This design was run with modified .lib files in place of the original ASAP7 PDK's. Gate delays, capacitances and power were changed (see the excerpt below), so these are not the results of the original ASAP7. The PDK's .lef, .gds and wire RC files are unchanged.

File: config.mk
export PLATFORM = asap7
export DESIGN_NAME = shared_reg_arbiter
export DESIGN_NICKNAME = d
export VERILOG_FILES = /design/src/rtl/shared_reg_arb_pkg.sv /design/src/rtl/shared_reg_arbiter_rr_pick.sv /design/src/rtl/shared_reg_arbiter.sv
export SDC_FILE = /design/constraint.sdc
export NUM_CORES = 1
export LEC_CHECK = 0
export ABC_AREA = 1
export BUFFER_PORTS_ARGS = -buffer_cell BUFx2_ASAP7_75t_R
export CORE_ASPECT_RATIO = 0.5
export CORE_MARGIN = 1.5
export CORE_UTILIZATION = 55
export CORNER = TC
export CTS_CLUSTER_DIAMETER = 20
export DETAILED_ROUTE_END_ITERATION = 16
export PLACE_DENSITY = 0.82
export SYNTH_ARGS = -nofsm -noshare
export SYNTH_HDL_FRONTEND = slang
export SYNTH_HIERARCHICAL = 1
export SYNTH_MINIMUM_KEEP_SIZE = 0
export SYNTH_SLANG_ARGS = --single-unit
export TC_NLDM_LIB_FILES = /design/modified/asap7sc7p5t_AO_RVT_TT_nldm_211120.lib /design/modified/asap7sc7p5t_INVBUF_RVT_TT_nldm_220122.lib /design/modified/asap7sc7p5t_OA_RVT_TT_nldm_211120.lib /design/modified/asap7sc7p5t_SIMPLE_RVT_TT_nldm_211120.lib /design/modified/asap7sc7p5t_SEQ_RVT_TT_nldm_220123.lib
File: constraint.sdc
# times in ps, capacitances in fF
create_clock -name clk -period 765 [get_ports clk]
set_input_delay 229.5 -clock clk [delete_from_list [all_inputs] [get_ports clk]]
set_output_delay 229.5 -clock clk [all_outputs]
set_load 1 [all_outputs]
File: src/rtl/shared_reg_arb_pkg.sv
// Shared types and width helpers for the round-robin shared-register arbiter.
package shared_reg_arb_pkg;

  typedef enum logic {IDLE, OWNED} state_t;

  function automatic int idx_w(input int n);
    return (n > 1) ? $clog2(n) : 1;
  endfunction

  function automatic int hold_w(input int max_hold);
    return (max_hold > 1) ? $clog2(max_hold + 1) : 1;
  endfunction

endpackage

File: src/rtl/shared_reg_arbiter_rr_pick.sv
// Rotating priority encoder: first set req bit scanning ptr, ptr+1, ... modulo N.
module rr_pick #(
  parameter int N  = 4,
  parameter int IW = 2
) (
  input  logic [N-1:0]  req,
  input  logic [IW-1:0] ptr,
  output logic          any,
  output logic [IW-1:0] idx
);

  // Scan from the far end back toward ptr so the closest set bit is written last.
  always_comb begin
    any = |req;
    idx = '0;
    for (int k = N - 1; k >= 0; k--) begin
      if (req[(int'(ptr) + k) % N]) idx = IW'((int'(ptr) + k) % N);
    end
  end

endmodule

File: src/rtl/shared_reg_arbiter.sv
// Round-robin arbiter granting N requesters write access to one shared W-bit register.
module shared_reg_arbiter
  import shared_reg_arb_pkg::*;
#(
  parameter int N        = 4,
  parameter int W        = 8,
  parameter int MAX_HOLD = 4,
  localparam int IW      = idx_w(N)
) (
  input  logic          clk,
  input  logic          rst_n,
  input  logic [N-1:0]  req,
  input  logic [N-1:0]  wr_en,
  input  logic [N*W-1:0] wdata,
  output logic [N-1:0]  gnt,
  output logic [W-1:0]  q,
  output logic [IW-1:0] q_owner,
  output logic          q_upd
);

  localparam int HW = hold_w(MAX_HOLD);
  localparam logic [HW-1:0] HOLD_LAST = HW'(MAX_HOLD - 1);

  state_t        state, state_nxt;
  logic [IW-1:0] ptr, ptr_nxt;
  logic [IW-1:0] owner, owner_nxt;
  logic [HW-1:0] hold_cnt, hold_nxt;
  logic [N-1:0]  gnt_nxt;
  logic          pick_any;
  logic [IW-1:0] pick_idx;
  logic          rel;
  logic          wr_hit;
  logic [IW-1:0] wr_idx;
  logic [W-1:0]  wr_data;

  rr_pick #(.N(N), .IW(IW)) u_pick (
    .req (req),
    .ptr (ptr),
    .any (pick_any),
    .idx (pick_idx)
  );

  // Owner dropping req and timer expiry on the same edge collapse into one release.
  always_comb rel = !req[owner] || (hold_cnt == HOLD_LAST);

  always_comb begin
    state_nxt = state;
    ptr_nxt   = ptr;
    owner_nxt = owner;
    hold_nxt  = hold_cnt;
    gnt_nxt   = gnt;
    case (state)
      IDLE: begin
        if (pick_any) begin
          gnt_nxt   = N'(1) << pick_idx;
          owner_nxt = pick_idx;
          hold_nxt  = '0;
          state_nxt = OWNED;
        end
      end
      OWNED: begin
        hold_nxt = hold_cnt + HW'(1);
        if (rel) begin
          gnt_nxt   = '0;
          ptr_nxt   = (owner == IW'(N - 1)) ? '0 : owner + IW'(1);
          state_nxt = IDLE;
        end
      end
      default: begin
        gnt_nxt   = '0;
        state_nxt = IDLE;
      end
    endcase
  end

  // gnt is one-hot, so at most one lane can hit; the registered gnt gates the write.
  always_comb begin
    wr_hit  = 1'b0;
    wr_idx  = '0;
    wr_data = '0;
    for (int i = 0; i < N; i++) begin
      if (gnt[i] && wr_en[i]) begin
        wr_hit  = 1'b1;
        wr_idx  = IW'(i);
        wr_data = wdata[i*W +: W];
      end
    end
  end

  always_ff @(posedge clk or negedge rst_n) begin
    if (!rst_n) begin
      state    <= IDLE;
      ptr      <= '0;
      owner    <= '0;
      hold_cnt <= '0;
      gnt      <= '0;
      q        <= '0;
      q_owner  <= '0;
      q_upd    <= 1'b0;
    end else begin
      state    <= state_nxt;
      ptr      <= ptr_nxt;
      owner    <= owner_nxt;
      hold_cnt <= hold_nxt;
      gnt      <= gnt_nxt;
      q_upd    <= wr_hit;
      if (wr_hit) begin
        q       <= wr_data;
        q_owner <= wr_idx;
      end
    end
  end

endmodule

File: asap7_excerpts/config.mk
# From asap7/config.mk (excerpt)
# The design's config.mk overrides what is set with ?=.
export DONT_USE_CELLS          = *x1p*_ASAP7* *xp*_ASAP7*
export DONT_USE_CELLS          += SDF* ICG*
export IO_PLACER_H             ?= M4
export IO_PLACER_V             ?= M5
export MIN_ROUTING_LAYER       ?= M2
export MIN_CLK_ROUTING_LAYER   ?= M4
export MAX_ROUTING_LAYER       ?= M7
File: asap7_excerpts/tech.lef
# From asap7/lef/asap7_tech_1x_201209.lef (excerpt)
LAYER M1
  TYPE ROUTING ;
  DIRECTION VERTICAL ;
  PITCH 0.036 ;
  WIDTH 0.018 ;
END M1
LAYER M2
  TYPE ROUTING ;
  DIRECTION HORIZONTAL ;
  WIDTH 0.018 ;
  PITCH 0.045 0.036 ;
END M2
LAYER M3
  TYPE ROUTING ;
  DIRECTION VERTICAL ;
  PITCH 0.036 ;
  WIDTH 0.018 ;
END M3
LAYER M4
  TYPE ROUTING ;
  DIRECTION HORIZONTAL ;
  PITCH 0.048 ;
  WIDTH 0.024 ;
END M4
LAYER M5
  TYPE ROUTING ;
  DIRECTION VERTICAL ;
  PITCH 0.048 ;
  WIDTH 0.024 ;
END M5
LAYER M6
  TYPE ROUTING ;
  DIRECTION HORIZONTAL ;
  PITCH 0.064 ;
  WIDTH 0.032 ;
END M6
LAYER M7
  TYPE ROUTING ;
  DIRECTION VERTICAL ;
  PITCH 0.064 ;
  WIDTH 0.032 ;
  TYPE ROUTING ;
  DIRECTION VERTICAL ;
END M7
# From asap7/lef/asap7sc7p5t_28_R_1x_220121a.lef (excerpt)
SITE asap7sc7p5t
  CLASS CORE ;
  SIZE 0.054 BY 0.270 ;
END asap7sc7p5t
File: asap7_excerpts/setRC.tcl
# From asap7/setRC.tcl (excerpt)
# kohm/um and fF/um, for estimates until the routed wires are extracted.
set_layer_rc -layer M2 -resistance 4.62311E-02 -capacitance 1.84542E-01
set_layer_rc -layer M3 -resistance 3.63251E-02 -capacitance 1.53955E-01
set_layer_rc -layer M4 -resistance 2.03083E-02 -capacitance 1.89434E-01
set_layer_rc -layer M5 -resistance 1.93005E-02 -capacitance 1.71593E-01
set_layer_rc -layer M6 -resistance 1.18619E-02 -capacitance 1.76146E-01
set_layer_rc -layer M7 -resistance 1.25311E-02 -capacitance 1.47030E-01
set_wire_rc -signal -resistance 3.23151E-02 -capacitance 1.73323E-01
set_wire_rc -clock -resistance 5.13971E-02 -capacitance 1.44549E-01
File: asap7_excerpts/modified/cells.lib
/* Modified .lib (not the original ASAP7 values) */
/* An excerpt, not the whole library; the values are the modified ones that the flow read. It holds,
   for a selection of cell families, the type with the most total area after synthesis (run 1). Some
   cells of the worst setup path after synthesis (run 1) are included. Delay tables are given for
   some arcs of that path, cut to the rows and columns near its slews and loads. Of an arc's
   conditions, only those that set its delay on the path are kept. The other tables are samples, cut
   to their first index points. All files have the units and conditions of the first. Other cells,
   attributes and tables are omitted. */
/* /design/modified/asap7sc7p5t_AO_RVT_TT_nldm_211120.lib (modified) */
library (asap7sc7p5t_AO_RVT_TT_nldm_211120) {
  delay_model : table_lookup;
  capacitive_load_unit (1,ff);
  leakage_power_unit : "1pW";
  time_unit : "1ps";
  voltage_unit : "1V";
  input_threshold_pct_fall : 50;
  input_threshold_pct_rise : 50;
  nom_voltage : 0.7;
  output_threshold_pct_fall : 50;
  output_threshold_pct_rise : 50;
  slew_lower_threshold_pct_fall : 10;
  slew_lower_threshold_pct_rise : 10;
  slew_upper_threshold_pct_fall : 90;
  slew_upper_threshold_pct_rise : 90;
  lu_table_template (delay_template_7x7_x1) {
    variable_1 : input_net_transition;
    variable_2 : total_output_net_capacitance;
  }
  cell (AO31x2_ASAP7_75t_R) {
    area : 0.23328;
    pin (Y) {
      direction : output;
      function : "(A1 * A2 * A3) + (B)";
      timing () {
        related_pin : "B";
        timing_sense : positive_unate;
        timing_type : combinational;
        when : "(A1 * A2 * !A3)";
        cell_rise (delay_template_7x7_x1) {
          index_1 ("10, 20, 40");
          index_2 ("1.44, 2.88");
          values ( \
            "29.3712, 34.0858", \
            "33.2689, 38.0297", \
            "40.789, 45.6217" \
          );
        }
      }
    }
    pin (A1) {
      direction : input;
      capacitance : 1.03003;
      rise_capacitance : 1.0188;
      fall_capacitance : 1.03003;
    }
    pin (A2) {
      direction : input;
      capacitance : 0.958774;
      rise_capacitance : 0.958774;
      fall_capacitance : 0.956961;
    }
    pin (A3) {
      direction : input;
      capacitance : 0.949205;
      rise_capacitance : 0.949205;
      fall_capacitance : 0.946563;
    }
    pin (B) {
      direction : input;
      capacitance : 0.847951;
      rise_capacitance : 0.847951;
      fall_capacitance : 0.846808;
    }
  }
  cell (AOI21x1_ASAP7_75t_R) {
    area : 0.11664;
    leakage_power () {
      value : 87.6017;
    }
    pin (Y) {
      direction : output;
      function : "(!A1 * !B) + (!A2 * !B)";
    }
    pin (A1) {
      direction : input;
      capacitance : 1.03464;
      rise_capacitance : 1.02191;
      fall_capacitance : 1.03464;
    }
    pin (A2) {
      direction : input;
      capacitance : 0.895859;
      rise_capacitance : 0.895859;
      fall_capacitance : 0.895092;
    }
    pin (B) {
      direction : input;
      capacitance : 1.05496;
      rise_capacitance : 1.05496;
      fall_capacitance : 1.05313;
    }
  }
}
/* /design/modified/asap7sc7p5t_INVBUF_RVT_TT_nldm_220122.lib (modified) */
library (asap7sc7p5t_INVBUF_RVT_TT_nldm_211120) {
  lu_table_template (delay_template_7x7_x1) {
    variable_1 : input_net_transition;
    variable_2 : total_output_net_capacitance;
  }
  cell (BUFx12f_ASAP7_75t_R) {
    area : 0.26244;
    leakage_power () {
      value : 900.399;
    }
    pin (Y) {
      direction : output;
      function : "A";
      timing () {
        related_pin : "A";
        timing_sense : positive_unate;
        timing_type : combinational;
        cell_rise (delay_template_7x7_x1) {
          index_1 ("5, 10");
          index_2 ("5.76, 11.52, 23.04");
          values ( \
            "12.7564, 14.9312, 18.7084", \
            "14.2472, 16.4195, 20.2007" \
          );
        }
      }
    }
    pin (A) {
      direction : input;
      capacitance : 2.13202;
      rise_capacitance : 2.13202;
      fall_capacitance : 2.13068;
    }
  }
  cell (INVx1_ASAP7_75t_R) {
    area : 0.04374;
    leakage_power () {
      value : 56.7863;
    }
    pin (Y) {
      direction : output;
      function : "!A";
      timing () {
        related_pin : "A";
        timing_sense : negative_unate;
        timing_type : combinational;
        cell_rise (delay_template_7x7_x1) {
          index_1 ("10, 20");
          index_2 ("0.72, 1.44");
          values ( \
            "10.8742, 14.5199", \
            "14.4915, 19.0857" \
          );
        }
      }
    }
    pin (A) {
      direction : input;
      capacitance : 0.743914;
      rise_capacitance : 0.743914;
      fall_capacitance : 0.743576;
    }
  }
  cell (INVx2_ASAP7_75t_R) {
    area : 0.05832;
    pin (Y) {
      direction : output;
      function : "!A";
      timing () {
        related_pin : "A";
        timing_sense : negative_unate;
        timing_type : combinational;
        cell_fall (delay_template_7x7_x1) {
          index_1 ("20, 40");
          index_2 ("1.44, 2.88");
          values ( \
            "11.9939, 16.2218", \
            "15.7498, 21.5934" \
          );
        }
      }
    }
    pin (A) {
      direction : input;
      capacitance : 1.43137;
      rise_capacitance : 1.43137;
      fall_capacitance : 1.42993;
    }
  }
}
/* /design/modified/asap7sc7p5t_OA_RVT_TT_nldm_211120.lib (modified) */
library (asap7sc7p5t_OA_RVT_TT_nldm_211120) {
  lu_table_template (delay_template_7x7_x1) {
    variable_1 : input_net_transition;
    variable_2 : total_output_net_capacitance;
  }
  cell (OAI21x1_ASAP7_75t_R) {
    area : 0.11664;
    leakage_power () {
      value : 114.87;
    }
    pin (Y) {
      direction : output;
      function : "(!A1 * !A2) + (!B)";
      timing () {
        related_pin : "A1";
        timing_sense : negative_unate;
        timing_type : combinational;
        cell_rise (delay_template_7x7_x1) {
          index_1 ("5, 10, 20");
          index_2 ("0.72, 1.44");
          values ( \
            "13.741, 17.5313", \
            "15.7586, 19.5869", \
            "19.9436, 23.9706" \
          );
        }
      }
    }
    pin (A1) {
      direction : input;
      capacitance : 1.10128;
      rise_capacitance : 1.10128;
      fall_capacitance : 1.08608;
    }
    pin (A2) {
      direction : input;
      capacitance : 0.942972;
      rise_capacitance : 0.942972;
      fall_capacitance : 0.942898;
    }
    pin (B) {
      direction : input;
      capacitance : 1.23818;
      rise_capacitance : 1.23606;
      fall_capacitance : 1.23818;
    }
  }
}
/* /design/modified/asap7sc7p5t_SIMPLE_RVT_TT_nldm_211120.lib (modified) */
library (asap7sc7p5t_SIMPLE_RVT_TT_nldm_211120) {
  lu_table_template (delay_template_7x7_x1) {
    variable_1 : input_net_transition;
    variable_2 : total_output_net_capacitance;
  }
  power_lut_template (power_template_7x7_x1) {
    variable_1 : input_transition_time;
    variable_2 : total_output_net_capacitance;
  }
  cell (AND3x1_ASAP7_75t_R) {
    area : 0.08748;
    leakage_power () {
      value : 69.5244;
    }
    pin (Y) {
      direction : output;
      function : "(A * B * C)";
      internal_power () {
        related_pin : "C";
        rise_power (power_template_7x7_x1) {
          index_1 ("5, 10, 20");
          index_2 ("0.72, 1.44");
          values ( \
            "0.0971113, 0.101347", \
            "0.0939179, 0.0979599", \
            "0.08921, 0.0928773" \
          );
        }
      }
    }
    pin (A) {
      direction : input;
      capacitance : 0.678218;
      rise_capacitance : 0.677467;
      fall_capacitance : 0.678218;
    }
    pin (B) {
      direction : input;
      capacitance : 0.635967;
      rise_capacitance : 0.635967;
      fall_capacitance : 0.622266;
    }
    pin (C) {
      direction : input;
      capacitance : 0.635133;
      rise_capacitance : 0.635133;
      fall_capacitance : 0.620169;
    }
  }
  cell (AND4x1_ASAP7_75t_R) {
    area : 0.10206;
    pin (Y) {
      direction : output;
      function : "(A * B * C * D)";
      timing () {
        related_pin : "A";
        timing_sense : positive_unate;
        timing_type : combinational;
        cell_rise (delay_template_7x7_x1) {
          index_1 ("20, 40, 80");
          index_2 ("0.72, 1.44, 2.88");
          values ( \
            "33.1865, 37.733, 45.4087", \
            "38.8801, 43.4957, 51.1772", \
            "46.7939, 51.4334, 59.2875" \
          );
        }
      }
    }
    pin (A) {
      direction : input;
      capacitance : 0.683813;
      rise_capacitance : 0.682482;
      fall_capacitance : 0.683813;
    }
    pin (B) {
      direction : input;
      capacitance : 0.635399;
      rise_capacitance : 0.635399;
      fall_capacitance : 0.622344;
    }
    pin (C) {
      direction : input;
      capacitance : 0.6317;
      rise_capacitance : 0.6317;
      fall_capacitance : 0.616503;
    }
    pin (D) {
      direction : input;
      capacitance : 0.652946;
      rise_capacitance : 0.652946;
      fall_capacitance : 0.638022;
    }
  }
  cell (NOR2x1_ASAP7_75t_R) {
    area : 0.08748;
    leakage_power () {
      value : 75.4978;
    }
    pin (Y) {
      direction : output;
      function : "(!A * !B)";
      internal_power () {
        related_pin : "B";
        rise_power (power_template_7x7_x1) {
          index_1 ("5, 10, 20");
          index_2 ("0.72, 1.44, 2.88");
          values ( \
            "0.287382, 0.293014, 0.297061", \
            "0.278271, 0.286937, 0.289341", \
            "0.272015, 0.276633, 0.281764" \
          );
        }
      }
    }
    pin (A) {
      direction : input;
      capacitance : 0.841142;
      rise_capacitance : 0.809544;
      fall_capacitance : 0.841142;
    }
    pin (B) {
      direction : input;
      capacitance : 0.854431;
      rise_capacitance : 0.854431;
      fall_capacitance : 0.852356;
    }
  }
  cell (NOR2x2_ASAP7_75t_R) {
    area : 0.1458;
    pin (Y) {
      direction : output;
      function : "(!A * !B)";
      timing () {
        related_pin : "B";
        timing_sense : negative_unate;
        timing_type : combinational;
        cell_fall (delay_template_7x7_x1) {
          index_1 ("20, 40");
          index_2 ("1.44, 2.88");
          values ( \
            "12.6301, 15.9912", \
            "16.4974, 21.1234" \
          );
        }
      }
    }
    pin (A) {
      direction : input;
      capacitance : 1.62186;
      rise_capacitance : 1.56462;
      fall_capacitance : 1.62186;
    }
    pin (B) {
      direction : input;
      capacitance : 1.7227;
      rise_capacitance : 1.7227;
      fall_capacitance : 1.71656;
    }
  }
  cell (OR2x2_ASAP7_75t_R) {
    area : 0.08748;
    leakage_power () {
      value : 94.6172;
    }
    pin (Y) {
      direction : output;
      function : "(A) + (B)";
      timing () {
        related_pin : "A";
        timing_sense : positive_unate;
        timing_type : combinational;
        cell_rise (delay_template_7x7_x1) {
          index_1 ("5, 10, 20");
          index_2 ("1.44, 2.88, 5.76");
          values ( \
            "17.3818, 20.5512, 26.221", \
            "19.0391, 22.2236, 27.8959", \
            "22.2026, 25.3459, 31.016" \
          );
        }
      }
    }
    pin (A) {
      direction : input;
      capacitance : 0.521919;
      rise_capacitance : 0.510322;
      fall_capacitance : 0.521919;
    }
    pin (B) {
      direction : input;
      capacitance : 0.536387;
      rise_capacitance : 0.536387;
      fall_capacitance : 0.535146;
    }
  }
  cell (TIEHIx1_ASAP7_75t_R) {
    area : 0.04374;
    leakage_power () {
      value : 0.499795;
    }
    pin (H) {
      direction : output;
      function : "1";
    }
  }
  cell (XOR2x2_ASAP7_75t_R) {
    area : 0.16038;
    leakage_power () {
      value : 260.832;
    }
    pin (Y) {
      direction : output;
      function : "(A * !B) + (!A * B)";
      timing () {
        related_pin : "A";
        timing_sense : positive_unate;
        timing_type : combinational;
        when : "!B";
        cell_rise (delay_template_7x7_x1) {
          index_1 ("5, 10, 20");
          index_2 ("1.44, 2.88");
          values ( \
            "31.1324, 36.4123", \
            "32.7627, 38.039", \
            "35.7857, 41.0374" \
          );
        }
      }
    }
    pin (A) {
      direction : input;
      capacitance : 0.84717;
      rise_capacitance : 0.772015;
      fall_capacitance : 0.84717;
    }
    pin (B) {
      direction : input;
      capacitance : 0.894269;
      rise_capacitance : 0.894269;
      fall_capacitance : 0.88719;
    }
  }
}
/* /design/modified/asap7sc7p5t_SEQ_RVT_TT_nldm_220123.lib (modified) */
library (asap7sc7p5t_SEQ_RVT_TT_nldm_220123) {
  lu_table_template (delay_template_7x7) {
    variable_1 : input_net_transition;
    variable_2 : total_output_net_capacitance;
  }
  power_lut_template (passive_power_template_7x1) {
    variable_1 : input_transition_time;
  }
  cell (DFFASRHQNx1_ASAP7_75t_R) {
    area : 0.37908;
    leakage_power () {
      value : 225.073;
    }
    pin (QN) {
      direction : output;
      function : "IQN";
      timing () {
        related_pin : "CLK";
        timing_sense : non_unate;
        timing_type : rising_edge;
        cell_rise (delay_template_7x7) {
          index_1 ("5, 10");
          index_2 ("0.72, 1.44, 2.88");
          values ( \
            "42.5674, 46.8723, 53.9513", \
            "43.9989, 48.3023, 55.3862" \
          );
        }
      }
    }
    pin (CLK) {
      direction : input;
      capacitance : 0.509189;
      rise_capacitance : 0.509189;
      fall_capacitance : 0.507206;
      internal_power () {
        when : "(!D * !RESETN * !SETN * !QN)";
        rise_power (passive_power_template_7x1) {
          index_1 ("5, 10, 20");
          values ( \
            "0.269684, 0.266749, 0.26182" \
          );
        }
      }
    }
    pin (D) {
      direction : input;
      capacitance : 0.617847;
      rise_capacitance : 0.617847;
      fall_capacitance : 0.614631;
    }
    pin (RESETN) {
      direction : input;
      capacitance : 0.813769;
      rise_capacitance : 0.813769;
      fall_capacitance : 0.811056;
    }
    pin (SETN) {
      direction : input;
      capacitance : 1.1874;
      rise_capacitance : 1.18496;
      fall_capacitance : 1.1874;
    }
    ff (IQN,IQNN) {
      clear : "!SETN";
      clocked_on : "CLK";
      next_state : "!D";
      preset : "!RESETN";
    }
  }
}
Results with the modified .lib:
Word level (Yosys, flattened, before mapping)
Cells that the tools add are included.
{"block": "totals", "latchBits": 0, "word_cells": 77, "out_inout_bits": 15, "input_bits": 42, "rom_bits": 0, "mem_bits_rw": 0, "memories": 0, "ff_bits": 23}
{"block": "op_classes", "mux": 37, "bitwise": 4, "add_sub_neg": 5, "n_shift": 1, "multipliers": 0, "n_eq_ne": 4, "div_mod_pow": 0, "reduce_logical": 13, "order_cmp": 5}
{"op": "8-bit two-way mux", "n": 4}
{"op": "1-bit two-way mux", "n": 15}
{"op": "2-bit two-way mux", "n": 7}
{"op": "3-bit by 4-bit < comparator with 1-bit output (second input constant)", "n": 3}
{"op": "1-bit binary-select mux with 2-bit select", "n": 5}
{"op": "4-bit two-way mux", "n": 2}
{"op": "4-bit one-hot mux with 2 select lines", "n": 1}
{"op": "2-bit by 3-bit < comparator with 1-bit output (second input constant)", "n": 2}
{"op": "3-bit one-hot mux with 2 select lines", "n": 1}
{"op": "2-bit AND reduction", "n": 3}
{"op": "2-bit OR reduction", "n": 3}
{"op": "2-bit by 1-bit adder with 2-bit output (second input constant)", "n": 2}
{"op": "2-bit adder (second input constant)", "n": 2}
{"op": "1-bit logical AND", "n": 4}
{"op": "4-bit OR reduction", "n": 1}
{"op": "1-bit by 2-bit left shift with 4-bit output (first input constant)", "n": 1}
{"op": "3-bit by 1-bit adder with 3-bit output (second input constant)", "n": 1}
{"op": "1-bit bitwise AND (first input constant)", "n": 3}
{"op": "3-bit by 2-bit equality test with 1-bit output (second input constant)", "n": 1}
{"op": "3-bit two-way mux", "n": 1}
{"op": "2-bit equality test (second input constant)", "n": 1}
{"op": "2-bit by 1-bit != test with 1-bit output (second input constant)", "n": 1}
{"op": "2-bit != test (second input constant)", "n": 1}
{"op": "1-bit one-hot mux with 2 select lines", "n": 1}
{"op": "3 further kinds", "n": 3}

Logic depth before layout (Yosys ltp)
Gate-level depths: netlist (run 1).
{"block": "depth", "word_depth": 13, "depth_mapped": 14, "ltp_nobuf": 13}

Cells and area by module
The synthesis (run 1) kept the hierarchy.
{"module": "shared_reg_arbiter", "instances": 1, "area_per_inst_um2": 24.859, "cells_each": 195, "seq_area_each_um2": 8.719}
{"module": "rr_pick", "instances": 1, "area_per_inst_um2": 5.336, "cells_each": 47, "seq_area_each_um2": 0.000}

Worst setup path after synthesis (run 1)
No wires, ideal clock.
{"block": "synth_timing", "kind": "input-to-reg", "startpoint": "input req[1]", "endpoint": "register gnt[2]", "stages": 12, "path_buffers": 0, "path_slack_ps": 306.2, "arrival_time_ps": 441.4, "path_cell_list": "INVx1 NOR2x1 NOR2x2 NOR2x2 NOR2x2 AOI21x1 NOR2x1 AOI21x1 INVx2 INVx1 AND4x1 AO31x2"}
{"block": "synth_between", "elab_chain_len": 10}
{"element": "start: declaration", "line": "shared_reg_arbiter.sv:12", "source": "input logic [N-1:0] req,"}
{"element": "1-bit binary-select mux with 2-bit select", "line": "shared_reg_arbiter_rr_pick.sv:17", "source": "if (req[(int'(ptr) + k) % N]) idx = IW'((int'(ptr) + k) % N);"}
{"element": "1-bit two-way mux (not written as such) (2 in a row)", "line": "shared_reg_arbiter_rr_pick.sv:17"}
{"element": "2-bit two-way mux (3 in a row)", "line": "shared_reg_arbiter_rr_pick.sv:17"}
{"element": "2-bit two-way mux *", "line": "shared_reg_arbiter_rr_pick.sv:17"}
{"element": "net pick_idx[0]", "line": "shared_reg_arbiter.sv:30", "source": "logic [IW-1:0] pick_idx;"}
{"element": "1-bit by 2-bit left shift with 4-bit output *", "line": "shared_reg_arbiter.sv:55", "source": "gnt_nxt = N'(1) << pick_idx;"}
{"element": "4-bit two-way mux *", "line": "shared_reg_arbiter.sv:54", "source": "if (pick_any) begin"}
{"element": "4-bit one-hot mux with 2 select lines *", "line": "shared_reg_arbiter.sv:52", "source": "case (state)"}
{"element": "end signal: assignment", "line": "shared_reg_arbiter.sv:105", "source": "gnt <= gnt_nxt;"}
{"element": "end: declaration", "line": "shared_reg_arbiter.sv:15", "source": "output logic [N-1:0] gnt,"}
The timed path passes the listed nets; every way through them passes the cells marked *. The select of a mux whose other input is x is not followed.
A chain may end at the register's enable or synchronous reset.

Final worst setup path (run 1)
Ends and elaborated chain as after synthesis.

Use of the excerpt's cells after synthesis (run 1)
{"lib_cell": "DFFASRHQNx1", "n": 23, "area_um2": 8.719}
{"lib_cell": "NOR2x1", "n": 32, "area_um2": 2.799}
{"lib_cell": "AND3x1", "n": 28, "area_um2": 2.449}
{"lib_cell": "INVx1", "n": 47, "area_um2": 2.056}
{"lib_cell": "AOI21x1", "n": 15, "area_um2": 1.750}
{"lib_cell": "NOR2x2", "n": 12, "area_um2": 1.750}
{"lib_cell": "OAI21x1", "n": 10, "area_um2": 1.166}
{"lib_cell": "BUFx12f", "n": 4, "area_um2": 1.050}
{"lib_cell": "AO31x2", "n": 4, "area_um2": 0.933}
{"lib_cell": "INVx2", "n": 7, "area_um2": 0.408}
{"lib_cell": "AND4x1", "n": 3, "area_um2": 0.306}
{"lib_cell": "OR2x2", "n": 2, "area_um2": 0.175}
{"lib_cell": "XOR2x2", "n": 1, "area_um2": 0.160}
{"lib_cell": "TIEHIx1", "n": 1, "area_um2": 0.044}
{"lib_cell": "other types (18)", "n": 53, "area_um2": 6.430}
{"lib_cell": "total", "n": 242, "area_um2": 30.195}

Worst setup path after synthesis (run 1), arc by arc
No wires, ideal clock.
{"block": "synth_launch", "kind": "input-to-reg", "input_arrival_ps": 229.5}
{"lib_cell": "INVx1", "pins": "A to Y", "edge_in_out": "rise to fall", "in_slew_ps": 0.0, "output_load_fF": 0.85, "arc_delay_ps": 5.9}
{"lib_cell": "NOR2x1", "pins": "B to Y", "edge_in_out": "fall to rise", "in_slew_ps": 8.4, "output_load_fF": 1.72, "arc_delay_ps": 14.3}
{"lib_cell": "NOR2x2", "pins": "B to Y", "edge_in_out": "rise to fall", "in_slew_ps": 20.9, "output_load_fF": 2.56, "arc_delay_ps": 15.4}
{"lib_cell": "NOR2x2", "pins": "B to Y", "edge_in_out": "fall to rise", "in_slew_ps": 16.4, "output_load_fF": 3.45, "arc_delay_ps": 17.1}
{"lib_cell": "NOR2x2", "pins": "A to Y", "edge_in_out": "rise to fall", "in_slew_ps": 22.6, "output_load_fF": 1.03, "arc_delay_ps": 14.3}
{"lib_cell": "AOI21x1", "pins": "A1 to Y", "edge_in_out": "fall to rise", "in_slew_ps": 13.3, "output_load_fF": 0.85, "arc_delay_ps": 14.6}
{"lib_cell": "NOR2x1", "pins": "B to Y", "edge_in_out": "rise to fall", "in_slew_ps": 23.3, "output_load_fF": 0.90, "arc_delay_ps": 14.0}
{"lib_cell": "AOI21x1", "pins": "A2 to Y", "edge_in_out": "fall to rise", "in_slew_ps": 13.8, "output_load_fF": 1.43, "arc_delay_ps": 18.4}
{"lib_cell": "INVx2", "pins": "A to Y", "edge_in_out": "rise to fall", "in_slew_ps": 24.1, "output_load_fF": 2.67, "arc_delay_ps": 16.6}
{"lib_cell": "INVx1", "pins": "A to Y", "edge_in_out": "fall to rise", "in_slew_ps": 18.0, "output_load_fF": 1.32, "arc_delay_ps": 17.4}
{"lib_cell": "AND4x1", "pins": "A to Y", "edge_in_out": "rise to rise", "in_slew_ps": 20.5, "output_load_fF": 0.85, "arc_delay_ps": 34.1}
{"lib_cell": "AO31x2", "pins": "B to Y", "edge_in_out": "rise to rise", "in_slew_ps": 17.7, "output_load_fF": 0.62, "arc_delay_ps": 29.6}
{"block": "synth_path_end", "arrival_time_ps": 441.4, "t_required_ps": 747.6, "path_slack_ps": 306.2}

Results with the modified .lib:
==> metrics.txt, run 1 <==
Post-DP HPWL 479 um; CP Data Arrival Time 489 ps; worst setup path category primary input to flop; Final Slew Violations 0; sequential share of power 25.2%; synthesis-to-layout area growth 15.4%; non-filler cells, final 349; startpoint types primary input; Syn Std Cell Area 30.2 um^2; Psw 0.000122 W; # setup viols final 0; fin crit period 462 ps; Peak VDD IR 0.00367 V; Post-CTS Setup Repair Bufs 0; CP endpoint kind flop; Worst EP required 792 ps; vias per std cell 6.17; Synth cell types 32; warning count from the yosys run 33; placed cells 345; M3 routed wirelength 283 um; Core Area 50.7 um^2; TritonCTS clock tree built; power share of the combinational group 68.1%; Setup TNS Final 0 ps; WL M4 43 um; GRT Util Overall 6.55%; fin nets 356; Clock power frac 6.7%; FFs w/ async S/R, synth 100%; period utilization 60.4%; global-route wire length before repair 970 um; total die area 111 um^2; Mapped Avg Cell Area 0.125 um^2; IO buf count 56; Detailed Routing Iterations Pass 1 3; worst-path fanout max 4; Cells after Synth 242; Clock Sinks 23; switching share of power 42.1%; row count 18; # resized after CTS 0; Clock Pin Slew Worst Setup and Hold Paths 34 ps; Ports 57; Finished Cell Area 34.8 um^2; multi-input logic area 16.8 um^2; Reg area 8.72 um^2; Int Pwr 0.000168 W; RSZ-0062 raised after global routing false; Synth Register Bits 23; Worst Skew 3.70 ps; total number of vias 2155; CTS buffer count 3; antenna violation net count after detailed routing 0; # diodes 0; FMAX 2.16 GHz; Fillers 277; Total Routed Length 577 um; GP Congestion 0.520; Die Wd 13.5 um; commonest register cell after synthesis DFFASRHQNx1; Pleak 20.5 nW; final global-route overflow total 0; Die Y 8.24 um; HP Class flop to flop; register area share after synthesis 28.9%; vias in the first global route 2167; M2 WL 205 um; Clock Latency Late Sink 41 ps; drt drc 0; Worst-Margin Slew 160 ps; H-Tree Level Count 1; Final Hold Vio Count 0; drt wl/cell 1.65 um; Design Power 0.000289 W; Initial Utilization 59.6%; outcome finished clean; Root Buffer BUFx2; Detailed Route Iter0 Violations 39; clk buf depth 2; max_cap viols 0; cts hold-fix bufs 0; Placed Area 34.5 um^2; share of layout cells above drive strength 1 31.9%; Relative slew margins 49.9%; P per Cell Area 8300 mW/mm^2; largest net degree at the start of global routing 24
[worst max-delay path, cell delays in order]
cell     delay [ps]
BUFx2            18
INVx1            13
NOR2x1           16
NOR2x2           20
NOR2x2           19
NOR2x2           15
AOI21x1          16
NOR2x1           16
AOI21x1          20
INVx2            18
INVx1            19
AND4x1           36
AO31x2           31
[power by group through the flow]
stage               Combinational (W)  Clock [W]  Sequential (W)
floorplan                    0.000187          0       0.0000688
global placement             0.000195          0       0.0000736
detailed placement           0.000198          0       0.0000739
CTS                          0.000198  0.0000198       0.0000727
global route                 0.000207  0.0000208       0.0000741
finish                       0.000197  0.0000195       0.0000728
[routing by layer]
layer	track usage, %	vias up	part of all wire, %
M6	0	0	0
M4	1.76	42	7.5
M2	13.3	1106	36
M3	13.8	119	49
M7	0	-	0
M5	3.02	0	7.8
M1	-	888	-
[cell usage in the layout (no fill, tap or decap)]
cell          n
BUFx2        59
INVx1        47
NOR2x1       32
AND3x1       28
DFFASRHQNx1  23
TIEHIx1      23
AOI21x1      15
NOR2x2       12
NOR3x1       12
OAI21x1      10
AOI22x1       8
AO21x1        8
INVx2         7
AND2x2        5
AO31x2        4
AND4x1        3
OR2x2         2
OR3x1         2
INVx3         2
AND2x4        2
INVx5         1
OA21x2        1
INVx8         1
AOI221x1      1
OA211x2       1
XOR2x2        1
BUFx4         1
AO21x2        1
OR4x1         1
[layout make-up]
type                            instances  area share [%]
Tie cell                               23            2.89
Timing Repair Buffer                   56            11.7
Sequential cell                        23            25.0
Inverter                               58            8.20
Tap cell                               36            3.01
Multi-Input combinational cell        149            48.2
Clock buffer                            4           0.921
[logic make-up (layout without fill, tap and decap cells)]
group                  after synthesis  count (layout)  share of synthesized area [%]
XOR/XNOR                             1               1                          0.531
AO/OA/AOI/OAI                       49              49                           20.7
AND/OR/NAND/NOR                     99              99                           34.5
flip-flops                          23              23                           28.9
other                                1              23                          0.145
buffers and inverters               69             118                           15.3
[through the flow]
step                      util [%]  worst slack [ps]  hold WS, ps
after floorplan                  -               306         50.8
after detailed placement      68.2               257         53.8
after global placement        68.2               268         52.9
after global routing          68.8               294         54.3
final                         68.8               303         52.4
after CTS                     68.8               302         52.4
[Yosys cell counts, types with 2 or more instances]
library cell,instances,area (um^2)
AND3x1,28,2.45
AND2x4,2,0.292
INVx1,47,2.06
BUFx12f,4,1.05
OR3x1,2,0.175
DFFASRHQNx1,23,8.72
BUFx4,2,0.204
NOR2x2,12,1.75
INVx2,7,0.408
AND2x2,5,0.437
AO21x1,8,0.700
AOI22x1,8,1.17
OAI21x1,10,1.17
INVx3,2,0.146
AO31x2,4,0.933
OR2x2,2,0.175
NOR3x1,12,1.92
AOI21x1,15,1.75
NOR2x1,32,2.80
BUFx3,3,0.262
AND4x1,3,0.306
[worst paths after layout]
| path | start | endpoint | slack, ps | cells after the start |
|---|---|---|---|---|
| setup / recovery | req[1] | gnt[2] | 303 | 13 |
| hold / removal | ptr[0] | ptr[0] | 52 | 1 |
| setup reg to reg | ptr[0] | gnt[2] | 335 | 11 |
| hold reg to reg | ptr[0] | ptr[0] | 52 | 1 |
| max in group asynchronous | rst_n | q[2] | 543 | 1 |
| min in group asynchronous | rst_n | ptr[0] | 198 | 1 |
[flip-flops by register name, indices dropped and copies added (netlist names)]
| signal | count |
|---|---|
| q_upd | 1 |
| q | 8 |
| ptr | 2 |
| hold_cnt | 3 |
| owner | 2 |
| q_owner | 2 |
| state | 1 |
| gnt | 4 |
Note: power is estimated with default switching activity, not from simulation.
==> inputs of run 2 (changes only) <==
CORE_UTILIZATION = 50   (was 55)
PLACE_DENSITY = 0.79   (was 0.82)
clock period = 400 ps   (was 765 ps; I/O delays follow)
Results with the modified .lib:
==> metrics.txt, run 2 (synthesis gave the netlist of run 1 again) <==
sequential share of power 24.5% (was 25.2%); largest net degree at the start of global routing 24 (unchanged); Clock Pin Slew Worst Setup and Hold Paths 22 ps (was 34 ps); HP Class flop to flop (unchanged); # resized after CTS 0 (unchanged); Core Area 56.2 um^2 (was 50.7 um^2); Die Y 8.50 um (was 8.24 um); share of layout cells above drive strength 1 33.0% (was 31.9%); vias in the first global route 2250 (was 2167); Relative slew margins 63.7% (was 49.9%); GRT Util Overall 6.29% (was 6.55%); CTS buffer count 3 (unchanged); max_cap viols 0 (unchanged); Pleak 21.5 nW (was 20.5 nW); fin nets 361 (was 356); P per Cell Area 16100 mW/mm^2 (was 8300 mW/mm^2); Largest register FFs 8 (unchanged); pre-CTS WS 13.7 ps (was 257 ps); worst setup path category flop to flop (was primary input to flop); drt drc 0 (unchanged); FF-to-FF End gnt[2] (unchanged); switching share of power 41.3% (was 42.1%); period utilization 90.3%; Total Routed Length 594 um (was 577 um); IO buf count 56 (unchanged); final global-route overflow total 0 (unchanged); GP Congestion 0.519 (was 0.520); r2r setup slk 39 ps (was 335 ps); total die area 119 um^2 (was 111 um^2); total number of vias 2236 (was 2155); power share of the combinational group 67.5% (was 68.1%); Setup TNS Final 0 ps (unchanged); commonest non-fill, non-tap cells in the layout BUFx2 (56), INVx1 (47), NOR2x1 (32) (was BUFx2 (59), INVx1 (47), NOR2x1 (32)); global-route wire length before repair 989 um (was 970 um); drt wl/cell 1.67 um (was 1.65 um); Post-DP HPWL 486 um (was 479 um); vias per std cell 6.28 (was 6.17); startpoint types flop (was primary input); Worst-Margin Slew 116 ps (was 160 ps); Initial Utilization 53.7% (was 59.6%); Ports 57 (unchanged); Biggest register q (unchanged); Detailed Routing Iterations Pass 1 3 (unchanged); Final Slew Violations 0 (unchanged); TritonCTS clock tree built (unchanged); antenna violation net count after detailed routing 0 (unchanged); synthesis-to-layout area growth 17.3% (was 15.4%); worst hold path endpoint ptr[0] (unchanged); CP Data Arrival Time 393 ps (was 489 ps); outcome finished clean (unchanged); largest registers q x8, gnt x4, hold_cnt x3 (unchanged); Post-CTS Setup Repair Bufs 0 (unchanged); Detailed Route Iter0 Violations 60 (was 39); Clock Latency Late Sink 45 ps (was 41 ps); hold path startpoint ptr[0] (unchanged); fin crit period 361 ps; H-Tree Level Count 1 (unchanged); # setup viols final 0 (unchanged); FMAX 2.77 GHz; Final WS setup 38.7 ps (was 303 ps); Final Hold Vio Count 0 (unchanged); hold depth 1 (unchanged); # diodes 0 (unchanged); Worst EP required 432 ps (was 792 ps); Peak VDD IR 0.00673 V (was 0.00367 V); row count 19 (was 18); worst r2r src ptr[0] (unchanged); Root Buffer BUFx4 (was BUFx2); clk buf depth 2 (unchanged); Clock Sinks 23 (unchanged); CP endpoint kind flop (unchanged); Psw 0.000236 W (was 0.000122 W); RSZ-0062 raised after global routing false (unchanged); Fillers 318 (was 277); worst-path fanout max 11 (was 4); most common cell after layout, fill and taps aside BUFx2 (unchanged); Worst Skew 2.71 ps (was 3.70 ps); Int Pwr 0.000334 W (was 0.000168 W); Worst R2R Path Depth 13 (was 11); Design Power 0.000570 W (was 0.000289 W); cts hold-fix bufs 0 (unchanged); Clock power frac 8.1% (was 6.7%); Die Wd 14.0 um (was 13.5 um)
-- run 2: cell count changes in the layout (fill, tap and decap cells not counted) --
cell / delta
BUFx2: -3
BUFx4: +3
BUFx3: +5
-- run 2: critical path, stage by stage, from the launching register on --
cell and delay (ps):
DFFASRHQNx1 56, INVx1 29, BUFx3 32, AND2x2 29
NOR2x2 15, NOR2x2 18, NOR2x2 15, AOI21x1 15
NOR2x1 14, AOI21x1 19, INVx2 18, INVx1 19
AND4x1 35, AO31x2 30
-- run 2: worst max path at each step --
stage	start	end	slack, ps
CTS	ptr[0]	gnt[2]	39
floorplan	req[1]	gnt[2]	51
global placement	req[1]	gnt[2]	20
finish	ptr[0]	gnt[2]	39
global route	ptr[0]	gnt[2]	25
detailed placement	req[3]	gnt[2]	14
-- run 2: power by group through the flow --
| stage | Combinational, W | Sequential (W) | Clock (W) |
|---|---|---|---|
| 2_1_floorplan | 0.000358 | 0.000132 | 0 |
| 3_3_place_gp | 0.000380 | 0.000141 | 0 |
| 3_5_place_dp | 0.000386 | 0.000141 | 0 |
| 4_1_cts | 0.000387 | 0.000139 | 0.0000466 |
| 5_1_grt | 0.000403 | 0.000142 | 0.0000487 |
| 6_report | 0.000385 | 0.000139 | 0.0000460 |
-- run 2: per-layer routing --
layer,track usage (%),wire (um),part of all wire (%),vias up
M5,2.89,50,8.4,0
M4,1.59,40,6.7,46
M1,-,-,-,898
M2,12.9,212,36,1184
M7,0,0,0,-
M3,13.2,290,49,108
M6,0,0,0,0
-- run 2: area by class of cell --
class | count | area (um^2) | area share, %
Multi-Input combinational cell | 149 | 16.8 | 47.4
Sequential cell | 23 | 8.72 | 24.6
Timing Repair Buffer | 61 | 4.52 | 12.8
Inverter | 58 | 2.86 | 8.07
Tap cell | 38 | 1.11 | 3.13
Tie cell | 23 | 1.01 | 2.84
Clock buffer | 4 | 0.408 | 1.15
-- run 2: per-stage QoR --
step	utilization, %	hold slack, ps	std cells	instance area [um^2]
after detailed placement	62.3	53.6	352	35.0
after global routing	63.0	54.9	356	35.4
after CTS	63.0	52.9	356	35.4
after floorplan	-	50.8	264	31.2
after global placement	62.3	53.4	352	35.0
final	63.0	53.0	356	35.4
==> inputs of run 3 (changes only) <==
BUFFER_PORTS_ARGS = -buffer_cell BUFx4_ASAP7_75t_R   (was -buffer_cell BUFx2_ASAP7_75t_R)
TNS_END_PERCENT = 100   (was unset)
Results with the modified .lib:
==> metrics.txt, run 3 (synthesis gave the netlist of run 1 again) <==
outcome finished clean (unchanged); hold depth 1 (unchanged); Post-CTS Setup Repair Bufs 0 (unchanged); worst r2r src ptr[0] (unchanged); cts hold-fix bufs 0 (unchanged); Clock Latency Late Sink 44 ps (was 45 ps); Worst EP required 431 ps (was 432 ps); # setup viols final 0 (unchanged); vias in the first global route 2259 (was 2250); total die area 119 um^2 (unchanged); Die Wd 14.0 um (unchanged); Core Area 56.2 um^2 (unchanged); Design Power 0.000591 W (was 0.000570 W); Worst-Margin Slew 116 ps (about the same); Final Hold Vio Count 0 (unchanged); IO buf count 56 (unchanged); clk buf depth 2 (unchanged); crit path max-delay cell type DFFASRHQNx1 (unchanged); FF-to-FF End gnt[2] (unchanged); hold path startpoint ptr[1] (was ptr[0]); crit-path most repeated cell NOR2x2 (unchanged); worst-path fanout max 11 (unchanged); placed cells 352 (unchanged); Peak VDD IR 0.00690 V (was 0.00673 V); Post-DP HPWL 501 um (was 486 um); total number of vias 2219 (was 2236); commonest non-fill, non-tap cells in the layout BUFx4 (60), INVx1 (47), NOR2x1 (32) (was BUFx2 (56), INVx1 (47), NOR2x1 (32)); # diodes 0 (unchanged); slowest cell delay on critical path 56 ps (about the same); WL M4 39 um (was 40 um); Die Y 8.50 um (unchanged); worst setup path category flop to flop (unchanged); Worst R2R Path Depth 13 (unchanged); FMAX 2.74 GHz (was 2.77 GHz); H-Tree Level Count 1 (unchanged); P per Cell Area 15900 mW/mm^2 (was 16100 mW/mm^2); CP Data Arrival Time 397 ps (was 393 ps); startpoint types flop (unchanged); RSZ-0062 raised after global routing false (unchanged); share of layout cells above drive strength 1 33.0% (unchanged); final global-route overflow total 0 (unchanged); TritonCTS clock tree built (unchanged); global-route wire length before repair 1010 um (was 989 um); most common cell after layout, fill and taps aside BUFx4 (was BUFx2); drt drc 0 (unchanged); CTS buffer count 3 (unchanged); period utilization 91.3% (was 90.3%); largest net degree at the start of global routing 24 (unchanged); row count 19 (unchanged); Biggest register q (unchanged); Initial Utilization 53.7% (unchanged); Detailed Route Iter0 Violations 52 (was 60); vias per std cell 6.23 (was 6.28); # resized after CTS 0 (unchanged); fin nets 361 (unchanged); synthesis-to-layout area growth 22.7% (was 17.3%); worst hold path endpoint ptr[1] (was ptr[0]); Clock Pin Slew Worst Setup and Hold Paths 21 ps (was 22 ps); GP Congestion 0.516 (was 0.519); CP endpoint kind flop (unchanged); Final Slew Violations 0 (unchanged); M2 WL 210 um (was 212 um); Detailed Routing Iterations Pass 1 2 (was 3); drt wl/cell 1.67 um (about the same); Worst Skew 2.51 ps (was 2.71 ps); antenna violation net count after detailed routing 0 (unchanged); Ports 57 (unchanged); HP Class flop to flop (unchanged); fin crit period 365 ps (was 361 ps); Clock Sinks 23 (unchanged); largest registers q x8, gnt x4, hold_cnt x3 (unchanged); Total Routed Length 596 um (was 594 um); Pleak 24.7 nW (was 21.5 nW); r2r setup slk 35 ps (was 39 ps); Setup TNS Final 0 ps (unchanged); Fillers 327 (was 318); crit path cell chain INVx1, BUFx3, AND2x2, NOR2x2, NOR2x2, NOR2x2, AOI21x1, NOR2x1, AOI21x1, INVx2, INVx1, AND4x1, AO31x2 (unchanged); Relative slew margins 63.9% (was 63.7%); max_cap viols 0 (unchanged); non-filler cells, final 356 (unchanged); Largest register FFs 8 (unchanged); GRT Util Overall 6.45% (was 6.29%); M3 routed wirelength 296 um (was 290 um); Root Buffer BUFx4 (unchanged)
==> run 3: critical path: cells and delay by family, from the launching register on <==
family          cells  cell delay (ps)
simple gates        6              128
compound gates      3               65
buf+inv             4              100
flops               1               56
==> run 3: metal layers <==
metal | track usage, % | part of all wire, % | vias up
M7 | 0 | 0 | -
M4 | 1.46 | 6.5 | 44
M3 | 14.1 | 50 | 117
M2 | 12.9 | 35 | 1160
M5 | 2.85 | 8.4 | 0
M1 | - | - | 898
M6 | 0 | 0 | 0
==> run 3: area by class of cell <==
cell class                 count  area (um^2)  area share, %
tap                           38         1.11           2.99
sequential                    23         8.72           23.5
tie                           23         1.01           2.71
multi-input combinational    149         16.8           45.4
clock buffer                   4        0.408           1.10
timing repair buffer          61         6.15           16.6
inverter                      58         2.86           7.71
==> run 3: worst max path at each step <==
| stage | from | to | cells past startpoint |
|---|---|---|---|
| after floorplan | req[1] | gnt[2] | 12 |
| after global placement | req[1] | gnt[2] | 12 |
| after detailed placement | req[1] | gnt[2] | 13 |
| after CTS | ptr[0] | gnt[2] | 13 |
| after global routing | ptr[0] | gnt[2] | 13 |
| final | ptr[0] | gnt[2] | 13 |
==> run 3: stage by stage <==
| step | instance area [um^2] | utilization, % | hold WS, ps | setup slack (ps) |
|---|---|---|---|---|
| after global routing | 37.1 | 65.9 | 53.7 | 19.9 |
| final | 37.1 | 65.9 | 52.7 | 34.8 |
| after global placement | 36.7 | 65.2 | 52.9 | 19.3 |
| after detailed placement | 36.7 | 65.2 | 52.9 | 9.76 |
| after CTS | 37.1 | 65.9 | 52.5 | 35.3 |
| after floorplan | 31.2 | - | 50.8 | 50.7 |
==> run 3: power breakdown <==
group	switching [W]	total (W)	internal, W	leakage (nW)
logic	0.000187	0.000406	0.000219	21.1
registers	0.0000267	0.000140	0.000113	3.08
clock network	0.0000217	0.0000455	0.0000237	0.525
